## config.mk

```make
export PLATFORM = asap7
export DESIGN_NAME = bram_burst_packer
export DESIGN_NICKNAME = d
export VERILOG_FILES = /design/src/rtl/bram_burst_packer.sv
export SDC_FILE = /design/constraint.sdc
export NUM_CORES = 2
export LEC_CHECK = 0
export BUFFER_PORTS_ARGS = -buffer_cell BUFx2_ASAP7_75t_R
export CORE_ASPECT_RATIO = 1.2
export CORE_UTILIZATION = 64
export CORNER = TC
export CTS_CLUSTER_DIAMETER = 30
export DETAILED_ROUTE_END_ITERATION = 8
export PLACE_DENSITY = 0.87
export SYNTH_ARGS = -nofsm -noshare
export SYNTH_HDL_FRONTEND = slang
export SYNTH_SLANG_ARGS = --single-unit
```

## constraint.sdc

```tcl
# times in ps, capacitances in fF
create_clock -name clk -period 840 [get_ports clk]
set_input_delay 168 -clock clk [delete_from_list [all_inputs] [get_ports clk]]
set_output_delay 168 -clock clk [all_outputs]
set_load 1 [all_outputs]
```

## src/rtl/bram_burst_packer.sv

```systemverilog
// -----------------------------------------------------------------------------
// bram_burst_packer
//
// Multi-channel packer. It sits between the pipe-in endpoint streams (okClk
// domain) and the wide write ports of the data/weight/bias BRAMs. Each channel
// collects ELEM_W-bit elements from 32-bit pipe words into a line of BURST_LEN
// elements. Element 0 sits at the LSBs of the line. A full line, or a partial
// line released by flush (zero-padded), is written to that channel's BRAM. The
// write address increments by itself and wraps after cfg_limit.
//
// Ports
//   clk           pipe-side clock (okClk)
//   rst           asynchronous, active-low reset
//   soft_clr      synchronous clear of all channels; overrides wr_en and flush
//   wr_en         [NUM_CH] per-channel pipe write strobe
//   din           [NUM_CH*32] pipe words, channel c at [32c+31:32c]
//   flush         pulse: emit every non-empty partial line, zero-padded
//   cfg_limit     [NUM_CH*ADDR_W] last valid address per channel
//   ram_we        [NUM_CH] one-cycle BRAM write strobe
//   ram_addr      [NUM_CH*ADDR_W] BRAM write address, valid while ram_we=1
//   ram_data      [NUM_CH*ELEM_W*BURST_LEN] line data, element 0 at LSBs
//   elem_cnt      [NUM_CH*8] elements held in the current partial line
//   wrap_flag     [NUM_CH] sticky: the address wrapped past cfg_limit
//   lines_written [NUM_CH*16] lines written since clear, saturating at 0xFFFF
//
// PACK_MODE=0 takes din[ELEM_W-1:0] from each word. PACK_MODE=1 takes two
// elements per word: [ELEM_W-1:0] first, then [16+ELEM_W-1:16]. BURST_LEN
// must be even in PACK_MODE=1, so that a line always fills exactly.
// -----------------------------------------------------------------------------
module bram_burst_packer #(
  parameter int NUM_CH    = 3,
  parameter int ELEM_W    = 16,
  parameter int BURST_LEN = 8,
  parameter int ADDR_W    = 13,
  parameter int PACK_MODE = 0
) (
  input  logic                              clk,
  input  logic                              rst,
  input  logic                              soft_clr,
  input  logic [NUM_CH-1:0]                 wr_en,
  input  logic [NUM_CH*32-1:0]              din,
  input  logic                              flush,
  input  logic [NUM_CH*ADDR_W-1:0]          cfg_limit,
  output logic [NUM_CH-1:0]                 ram_we,
  output logic [NUM_CH*ADDR_W-1:0]          ram_addr,
  output logic [NUM_CH*ELEM_W*BURST_LEN-1:0] ram_data,
  output logic [NUM_CH*8-1:0]               elem_cnt,
  output logic [NUM_CH-1:0]                 wrap_flag,
  output logic [NUM_CH*16-1:0]              lines_written
);

  localparam int LINE_W = ELEM_W * BURST_LEN;
  localparam int CNT_W  = $clog2(BURST_LEN + 1);

  // All per-channel state lives in one record. The accumulator (acc) is kept
  // separate from the holding register (line), so that elements arriving while
  // ram_we is high start the next line and never disturb the data being
  // written.
  typedef struct packed {
    logic [LINE_W-1:0] acc;    // partial line being collected
    logic [CNT_W-1:0]  cnt;    // elements in acc, 0..BURST_LEN-1
    logic [LINE_W-1:0] line;   // line presented on ram_data
    logic [ADDR_W-1:0] addr;   // address presented on ram_addr
    logic              we;     // write strobe
    logic              wrap;   // sticky wrap status
    logic [15:0]       lines;  // saturating line counter
  } ch_state_t;

  ch_state_t st_q [NUM_CH];
  ch_state_t st_d [NUM_CH];

  // Bits of din that the selected packing mode never looks at.
  logic unused_din;
  assign unused_din = ^din;

  // ---------------------------------------------------------------------------
  // Next-state logic
  // ---------------------------------------------------------------------------
  always_comb begin : next_state
    logic [LINE_W-1:0] acc;
    int                cnt;
    // NOTE: every variable assigned here gets a value before any branch, so
    // no path can leave one unassigned and infer a latch.
    acc = '0;
    cnt = 0;
    for (int c = 0; c < NUM_CH; c++) begin
      st_d[c]    = st_q[c];
      st_d[c].we = 1'b0;   // the strobe is a single-cycle pulse

      if (soft_clr) begin
        st_d[c] = '0;
      end else begin
        acc = st_q[c].acc;
        cnt = int'(st_q[c].cnt);

        // Append the elements in arrival order, at the current fill position.
        if (wr_en[c]) begin
          acc[cnt*ELEM_W +: ELEM_W] = din[c*32 +: ELEM_W];
          cnt = cnt + 1;
          if (PACK_MODE != 0) begin
            acc[cnt*ELEM_W +: ELEM_W] = din[c*32+16 +: ELEM_W];
            cnt = cnt + 1;
          end
        end

        // Emit when the line is full, or on flush when anything is held. The
        // accumulator was cleared when the previous line left, so the slots
        // above cnt are already zero and a flushed line comes out zero-padded.
        if ((cnt == BURST_LEN) || (flush && (cnt != 0))) begin
          st_d[c].line = acc;
          st_d[c].we   = 1'b1;
          if (st_q[c].lines != 16'hFFFF) begin
            st_d[c].lines = st_q[c].lines + 16'd1;
          end
          acc = '0;
          cnt = 0;
        end

        // The address moves on in the cycle after a write. If a new line is
        // emitted in this same cycle, it picks up the advanced address, so
        // back-to-back writes still get consecutive addresses.
        if (st_q[c].we) begin
          if (st_q[c].addr == cfg_limit[c*ADDR_W +: ADDR_W]) begin
            st_d[c].addr = '0;
            st_d[c].wrap = 1'b1;
          end else begin
            st_d[c].addr = st_q[c].addr + ADDR_W'(1);
          end
        end

        st_d[c].acc = acc;
        st_d[c].cnt = CNT_W'(cnt);
      end
    end
  end

  // ---------------------------------------------------------------------------
  // State register
  // ---------------------------------------------------------------------------
  // NOTE: the line registers are ordinary flops and not RAM, so they are reset
  // along with the rest of the state, and no stale data can appear on ram_data.
  always_ff @(posedge clk or negedge rst) begin
    if (!rst) begin
      for (int c = 0; c < NUM_CH; c++) begin
        st_q[c] <= '0;
      end
    end else begin
      // NOTE: sequential state uses non-blocking assignment only, so every
      // flop samples the value from before the clock edge.
      st_q <= st_d;
    end
  end

  // ---------------------------------------------------------------------------
  // Output packing
  // ---------------------------------------------------------------------------
  for (genvar g = 0; g < NUM_CH; g++) begin : g_out
    assign ram_we[g]                      = st_q[g].we;
    assign ram_addr[g*ADDR_W +: ADDR_W]   = st_q[g].addr;
    assign ram_data[g*LINE_W +: LINE_W]   = st_q[g].line;
    assign elem_cnt[g*8 +: 8]             = 8'(st_q[g].cnt);
    assign wrap_flag[g]                   = st_q[g].wrap;
    assign lines_written[g*16 +: 16]      = st_q[g].lines;
  end

endmodule
```

==> Word-level counts from Yosys, hierarchy flattened <==
Cells that the tools add are included.
{ "totals": {"ff_bits": 873, "output_inout_bits": 501} }
{ "classes": {"n_addsub": 12, "eq_ne": 9, "shifts": 6, "mux": 45, "n_reduce_logical": 27} }
{ "op_table": {"columns": ["cell", "count"], "rows": [
  ["128-bit 2-to-1 mux", 9],
  ["291-bit 2-to-1 mux", 3],
  ["128-bit bitwise mux", 3],
  ["16-bit by 33-bit variable shift with 128-bit output (first input constant)", 3],
  ["16-bit by 33-bit indexed part select with 128-bit output", 3],
  ["8-bit negator with 33-bit output", 3],
  ["32-bit by 5-bit == test with 1-bit output (second input constant)", 3],
  ["16-bit 2-to-1 mux", 6],
  ["32-bit 2-to-1 mux", 3],
  ["32-bit nonzero test", 3],
  ["13-bit 2-to-1 mux", 6],
  ["16-bit by 1-bit adder with 16-bit output (second input constant)", 3],
  ["16-bit != test (second input constant)", 3],
  ["13-bit by 1-bit adder with 13-bit output (second input constant)", 3],
  ["13-bit == test", 3],
  ["2-bit nonzero test", 12],
  ["4-bit by 1-bit adder with 5-bit output (second input constant)", 3],
  ["5-bit 2-to-1 mux", 3],
  ["4-bit 2-to-1 mux", 3],
  ["2-bit AND reduction", 6],
  ["1-bit 2-to-1 mux", 9],
  ["1-bit logical AND", 3],
  ["1-bit logical OR", 3]
]} }

==> Longest topological paths before layout <==
{ "depth": {"ltp_word": 8, "mapped_depth": 9, "ltp_nobuf": 5} }

==> Worst setup path before layout <==
Ideal clock, no wire load.
{ "synth_path": {"path_kind": "input to register", "startpoint": "input port wr_en[0]", "endpoint": "register st_q, in the netlist lines_written[10]", "setup_ps": 28.5, "t_arrival_ps": 393.5, "setup_slack_ps": 418.0, "cell_stages": 8, "n_path_buf": 3, "path_cell_list": "BUFx2 INVx1 AND5x1 AOI221x1 BUFx2 OR3x1 BUFx2 OAI22x1"} }
{ "synth_via": {"elab_chain_len": 7, "elab_cells_between_ends": 8, "cone_classes": "eq/ne (1); mux (2); reduce/logical (5)"} }
{ "synth_lines": {"columns": ["item", "line", "source"], "rows": [
  ["from (decl)", "40", "input logic [NUM_CH-1:0] wr_en,"],
  ["5-bit 2-to-1 mux *", "97", "if (wr_en[c]) begin"],
  ["32-bit 2-to-1 mux *", "90", "if (soft_clr) begin"],
  ["32-bit nonzero test", "109", "if ((cnt == BURST_LEN) || (flush && (cnt != 0))) begin"],
  ["1-bit logical AND", "109", null],
  ["1-bit logical OR *", "109", null],
  ["2-bit nonzero test (no source line) *", null, null],
  ["2-bit AND reduction (no source line) *", null, null],
  ["to (signal assigned)", "150", "st_q <= st_d;"],
  ["to (decl)", "69", "ch_state_t st_q [NUM_CH];"]
]} }
Every way passes the cells marked *; elsewhere a longest branch is shown, timed or not. The select of a mux whose other input is x is not followed.
A chain may end at the register's enable or synchronous reset.

==> Worst setup path in the final report <==
{ "layout_path": {"startpoint": "register st_q, in the netlist elem_cnt[16]", "endpoint": "register st_q, in the netlist lines_written[41]"} }
{ "layout_via": {"elab_chain_len": 8, "elab_cells_between_ends": 9, "cone_classes": "add/sub (1); eq/ne (1); mux (2); reduce/logical (5)"} }
{ "layout_lines": {"columns": ["item", "line", "source"], "rows": [
  ["4-bit by 1-bit adder with 5-bit output", "99", "cnt = cnt + 1;"],
  ["5-bit 2-to-1 mux *", "97", null],
  ["32-bit 2-to-1 mux *", "90", null],
  ["32-bit nonzero test", "109", null],
  ["1-bit logical AND", "109", null],
  ["1-bit logical OR *", "109", null],
  ["2-bit nonzero test (no source line) *", null, null],
  ["2-bit AND reduction (no source line) *", null, null]
]} }
Marked as above.

==> PnR_summary.wiki <==
{| class="wikitable"
! Metric !! Value
|-
| Clk network pwr share || between 40% and 50%
|-
| Actual transition at the worst max-transition pin || between 500 and 600 ps
|-
| Remaining global-route overflow || 0
|-
| Row cnt || 130
|-
| Pwr dens || between 2000 and 3000 mW/mm²
|-
| Post-CTS Hold Buffers || 0
|-
| Category of the worst setup path launch point || register
|-
| Pin count of the biggest net entering global routing || 201
|-
| All-layer global routing usage || 14.4%
|-
| Max Fclk || 1530 MHz
|-
| Number of DRC violations after detailed-routing iteration 0 || 1476
|-
| Layout net count || about 5600
|-
| Via-to-Cell Ratio || between 7 and 8
|-
| Final GP Congestion || 0.600
|-
| Internal power || 0.00135 W
|-
| H-tree level count || 2
|-
| Static Leak || 539 nW
|-
| Initial core utilization || 64.7%
|-
| Port-buffer cells || approximately 580
|-
| Overall via count from detail_route || around 45000
|-
| Outcome || finished, violations left
|-
| Vias in the first global route || 39000
|-
| Post-detailed-route count of antenna-violating nets || 0
|-
| Final cycle utilization of the critical path || 77.6%
|-
| Class of the most critical hold timing path || register to register
|-
| Share of flip-flops with an asynchronous set or reset after synthesis || between 90% and 100%
|-
| Count of state elements after synthesis || 873
|-
| Worst-case vdd ir drop || around 0.0019 V
|-
| Number of clock buffers inserted by TritonCTS || 45
|-
| Final routed DRC violation total || 0
|-
| Post-Layout Inst Area || 722 µm²
|-
| Number of setup buffers added after CTS || 0
|-
| Total of max-cap violations || 0
|-
| Floorplan die area || roughly 0.0012 mm²
|-
| Overall die width || 31.5 µm
|-
| Highest cell delay on the worst timing path || 120 ps
|-
| Root buffer selected by CTS || BUFx8_ASAP7_75t_R
|-
| RSZ-0062 raised after global routing || false
|-
| Gate power share || 18.2%
|-
| Floorplan core area || 0.00103 mm²
|-
| Largest delay contributor family on the critical path || simple AND/OR/NAND/NOR gates
|-
| Crit Path Class || register to register
|-
| Initial DRT Pass Iterations || 6
|-
| DRT Wirelength || 14600 µm
|-
| Post-CTS sizing || 0
|-
| Deepest clock path buffer count || 3
|-
| CP bufs+invs || 1
|-
| Critical Path Sink Type || register
|-
| P_sw || 0.000694 W
|-
| TritonCTS clock tree || done
|-
| Violated checks || slew limit
|-
| Maximum fanout along the worst path || 168
|-
| Required time at the worst-slack endpoint || 914 ps
|-
| Area grow syn2layout || 7.71%
|-
| Relative slew slack || -63.5%
|-
| Portion of the post-synthesis area used by sequential elements || 49.4%
|-
| Number of warnings reported in the yosys synthesis log || 1
|-
| Number of inserted filler cells in the final layout || 4951
|-
| Final hold violation count || 0
|-
| Ratio of cells with drive above 1 in the final layout || 38.6%
|-
| Cell Area, Synth || 670 µm²
|-
| Antenna cells || 0
|-
| # IOs || about 640
|-
| Data arrival time of the critical path || 725 ps
|-
| Detailed placement HPWL || around 10000 µm
|-
| Post-DR wirelength/cell || approximately 2.5 µm
|-
| Die height || 37.4 µm
|-
| Cell chain of the critical path || AND3x1 > AO22x1 > NOR3x1 > BUFx10 > OR3x1 > OAI22x1
|-
| Post-synthesis area per instance || 0.140 µm²
|-
| Final sum of negative setup slack || 0 ps
|-
| Wire length of the first global-routing pass || 22000 µm
|-
| Final count of pins violating max slew || 107
|-
| Setup violation total in the final timing report || 0
|-
| Skew-Pair Late Insertion Delay || 103 ps
|-
| Fraction of power spent switching nets || 34.0%
|-
| Worst-path clk slew || 21 ps
|-
| Final period demand of the worst path || 652 ps
|-
| Clock skew || 12.8 ps
|-
| Placed Area || 702 µm²
|-
| Clock Sinks || 873
|-
| Cell at the slowest stage of the critical path || OR3x1_ASAP7_75t_R
|-
| Gate count after technology mapping || 4771
|-
| Distinct cell type count after synthesis || 39
|-
| Sequential share of power || 39.3%
|-
| Top flip-flop cell by instance count after synthesis || DFFASRHQNx1_ASAP7_75t_R
|}
==> per-layer routing <==
metal  routed length, µm  vias to the layer above  GRT usage (%)
M4                  2420                      462           4.67
M2                  4370                    24700           33.9
M1                     -                    15700              -
M3                  7280                     4164           29.4
M6                     0                        0              0
M7                     0                        -              0
M5                   545                        0           3.20
==> final timing paths <==
check | from | endpoint | slack (ps) | cells after the start
worst max register to register | elem_cnt[16] | lines_written[41] | 188 | 6
min in group asynchronous | rst | ram_data[36] | 62 | 1
max in group asynchronous | rst | ram_data[163] | 500 | 2
worst min register to register | lines_written[43] | lines_written[43] | 59 | 1
worst min-delay path | lines_written[43] | lines_written[43] | 59 | 1
worst max-delay path | elem_cnt[16] | lines_written[41] | 188 | 6
==> sequential cells by signal, summed over array words and instances (netlist names) <==
register       flops
ram_data         384
elem_cnt          12
ram_we             3
st_q             384
wrap_flag          3
ram_addr          39
lines_written     48
==> through the flow <==
step,setup WS (ps),total power [W],utilization [%],hold slack [ps],cells
4_1_cts,291,0.00204,69.7,59.8,5826
5_1_grt,253,0.00209,69.7,60.7,5827
3_3_place_gp,187,0.00118,67.8,60.3,5744
3_5_place_dp,189,0.00118,67.8,60.3,5744
2_1_floorplan,418,0.00112,-,58.0,5654
6_report,188,0.00204,69.7,59.4,5827
==> area by class of cell <==
class / count / area (µm²) / area share (%)
timing repair buffer: 626 / 47.9 / 6.63
multi-input combinational: 2511 / 252 / 35.0
inverter: 524 / 23.0 / 3.18
clock inverter: 18 / 2.08 / 0.289
clock buffer: 64 / 17.1 / 2.37
tap: 326 / 9.51 / 1.32
tie: 885 / 38.7 / 5.36
sequential: 873 / 331 / 45.9
==> cells in the mapped netlist, types with 4 or more instances <==
cell,instances,share of area (%)
AND2x2_ASAP7_75t_R,440,5.7
AND3x1_ASAP7_75t_R,50,0.65
AND4x1_ASAP7_75t_R,14,0.21
AND5x1_ASAP7_75t_R,19,0.33
AO21x1_ASAP7_75t_R,149,1.9
AO221x1_ASAP7_75t_R,12,0.26
AO22x1_ASAP7_75t_R,6,0.12
AO32x1_ASAP7_75t_R,5,0.087
AOI21x1_ASAP7_75t_R,7,0.12
BUFx2_ASAP7_75t_R,827,9.0
BUFx3_ASAP7_75t_R,28,0.37
BUFx6f_ASAP7_75t_R,5,0.11
DFFASRHQNx1_ASAP7_75t_R,873,49
INVx1_ASAP7_75t_R,523,3.4
NAND2x1_ASAP7_75t_R,479,6.3
NAND3x1_ASAP7_75t_R,4,0.096
NOR2x1_ASAP7_75t_R,154,2.0
NOR3x1_ASAP7_75t_R,9,0.22
OA211x2_ASAP7_75t_R,607,11
OA21x2_ASAP7_75t_R,295,4.5
OAI21x1_ASAP7_75t_R,10,0.17
OAI22x1_ASAP7_75t_R,24,0.52
OR2x2_ASAP7_75t_R,17,0.22
OR3x1_ASAP7_75t_R,71,0.93
OR4x1_ASAP7_75t_R,44,0.67
OR5x1_ASAP7_75t_R,39,0.68
XNOR2x2_ASAP7_75t_R,32,0.77
XOR2x2_ASAP7_75t_R,14,0.34
==> cells by family (layout without fill, tap and decap cells) <==
| family | Yosys count | in the layout | share of synthesized area [%] |
|---|---|---|---|
| AND/OR/NAND/NOR | 1343 | 1343 | 18.1 |
| flip-flops | 873 | 873 | 49.4 |
| other | 2 | 885 | 0.0131 |
| AO/OA/AOI/OAI | 1122 | 1122 | 18.5 |
| buffers and inverters | 1385 | 1232 | 12.9 |
| XOR/XNOR | 46 | 46 | 1.10 |
==> worst reg2reg max path, stage by stage (launching register included) <==
cell,delay [ps]
DFFASRHQNx1_ASAP7_75t_R,88
AND3x1_ASAP7_75t_R,43
AO22x1_ASAP7_75t_R,81
NOR3x1_ASAP7_75t_R,50
BUFx10_ASAP7_75t_R,49
OR3x1_ASAP7_75t_R,282
OAI22x1_ASAP7_75t_R,31
==> layout by cell type (no fill, tap or decap), types with 5 or more instances in the layout <==
cell type	instances
OR4x1_ASAP7_75t_R	44
AND2x2_ASAP7_75t_R	440
BUFx6f_ASAP7_75t_R	7
OR5x1_ASAP7_75t_R	39
OR3x1_ASAP7_75t_R	71
INVx3_ASAP7_75t_R	8
AO221x1_ASAP7_75t_R	10
AND5x1_ASAP7_75t_R	19
AO22x1_ASAP7_75t_R	6
INVx1_ASAP7_75t_R	522
NAND2x1_ASAP7_75t_R	479
BUFx10_ASAP7_75t_R	10
BUFx16f_ASAP7_75t_R	42
BUFx8_ASAP7_75t_R	16
OA21x2_ASAP7_75t_R	295
OR2x2_ASAP7_75t_R	17
OAI21x1_ASAP7_75t_R	10
DFFASRHQNx1_ASAP7_75t_R	873
TIELOx1_ASAP7_75t_R	12
NOR3x1_ASAP7_75t_R	9
NOR2x1_ASAP7_75t_R	154
OA211x2_ASAP7_75t_R	607
AND4x1_ASAP7_75t_R	14
AND3x1_ASAP7_75t_R	50
AO32x1_ASAP7_75t_R	5
OAI22x1_ASAP7_75t_R	24
AOI21x1_ASAP7_75t_R	7
AO21x1_ASAP7_75t_R	149
TIEHIx1_ASAP7_75t_R	873
XOR2x2_ASAP7_75t_R	14
XNOR2x2_ASAP7_75t_R	32
BUFx3_ASAP7_75t_R	31
BUFx2_ASAP7_75t_R	583
==> power groups by stage <==
| stage | logic [W] | clock network (W) | registers, W |
|---|---|---|---|
| 2_1_floorplan | 0.000307 | 0 | 0.000812 |
| 3_3_place_gp | 0.000360 | 0 | 0.000821 |
| 3_5_place_dp | 0.000363 | 0 | 0.000821 |
| 4_1_cts | 0.000365 | 0.000867 | 0.000803 |
| 5_1_grt | 0.000388 | 0.000901 | 0.000803 |
| 6_report | 0.000372 | 0.000868 | 0.000802 |
Power figures use the tool's default switching activity.
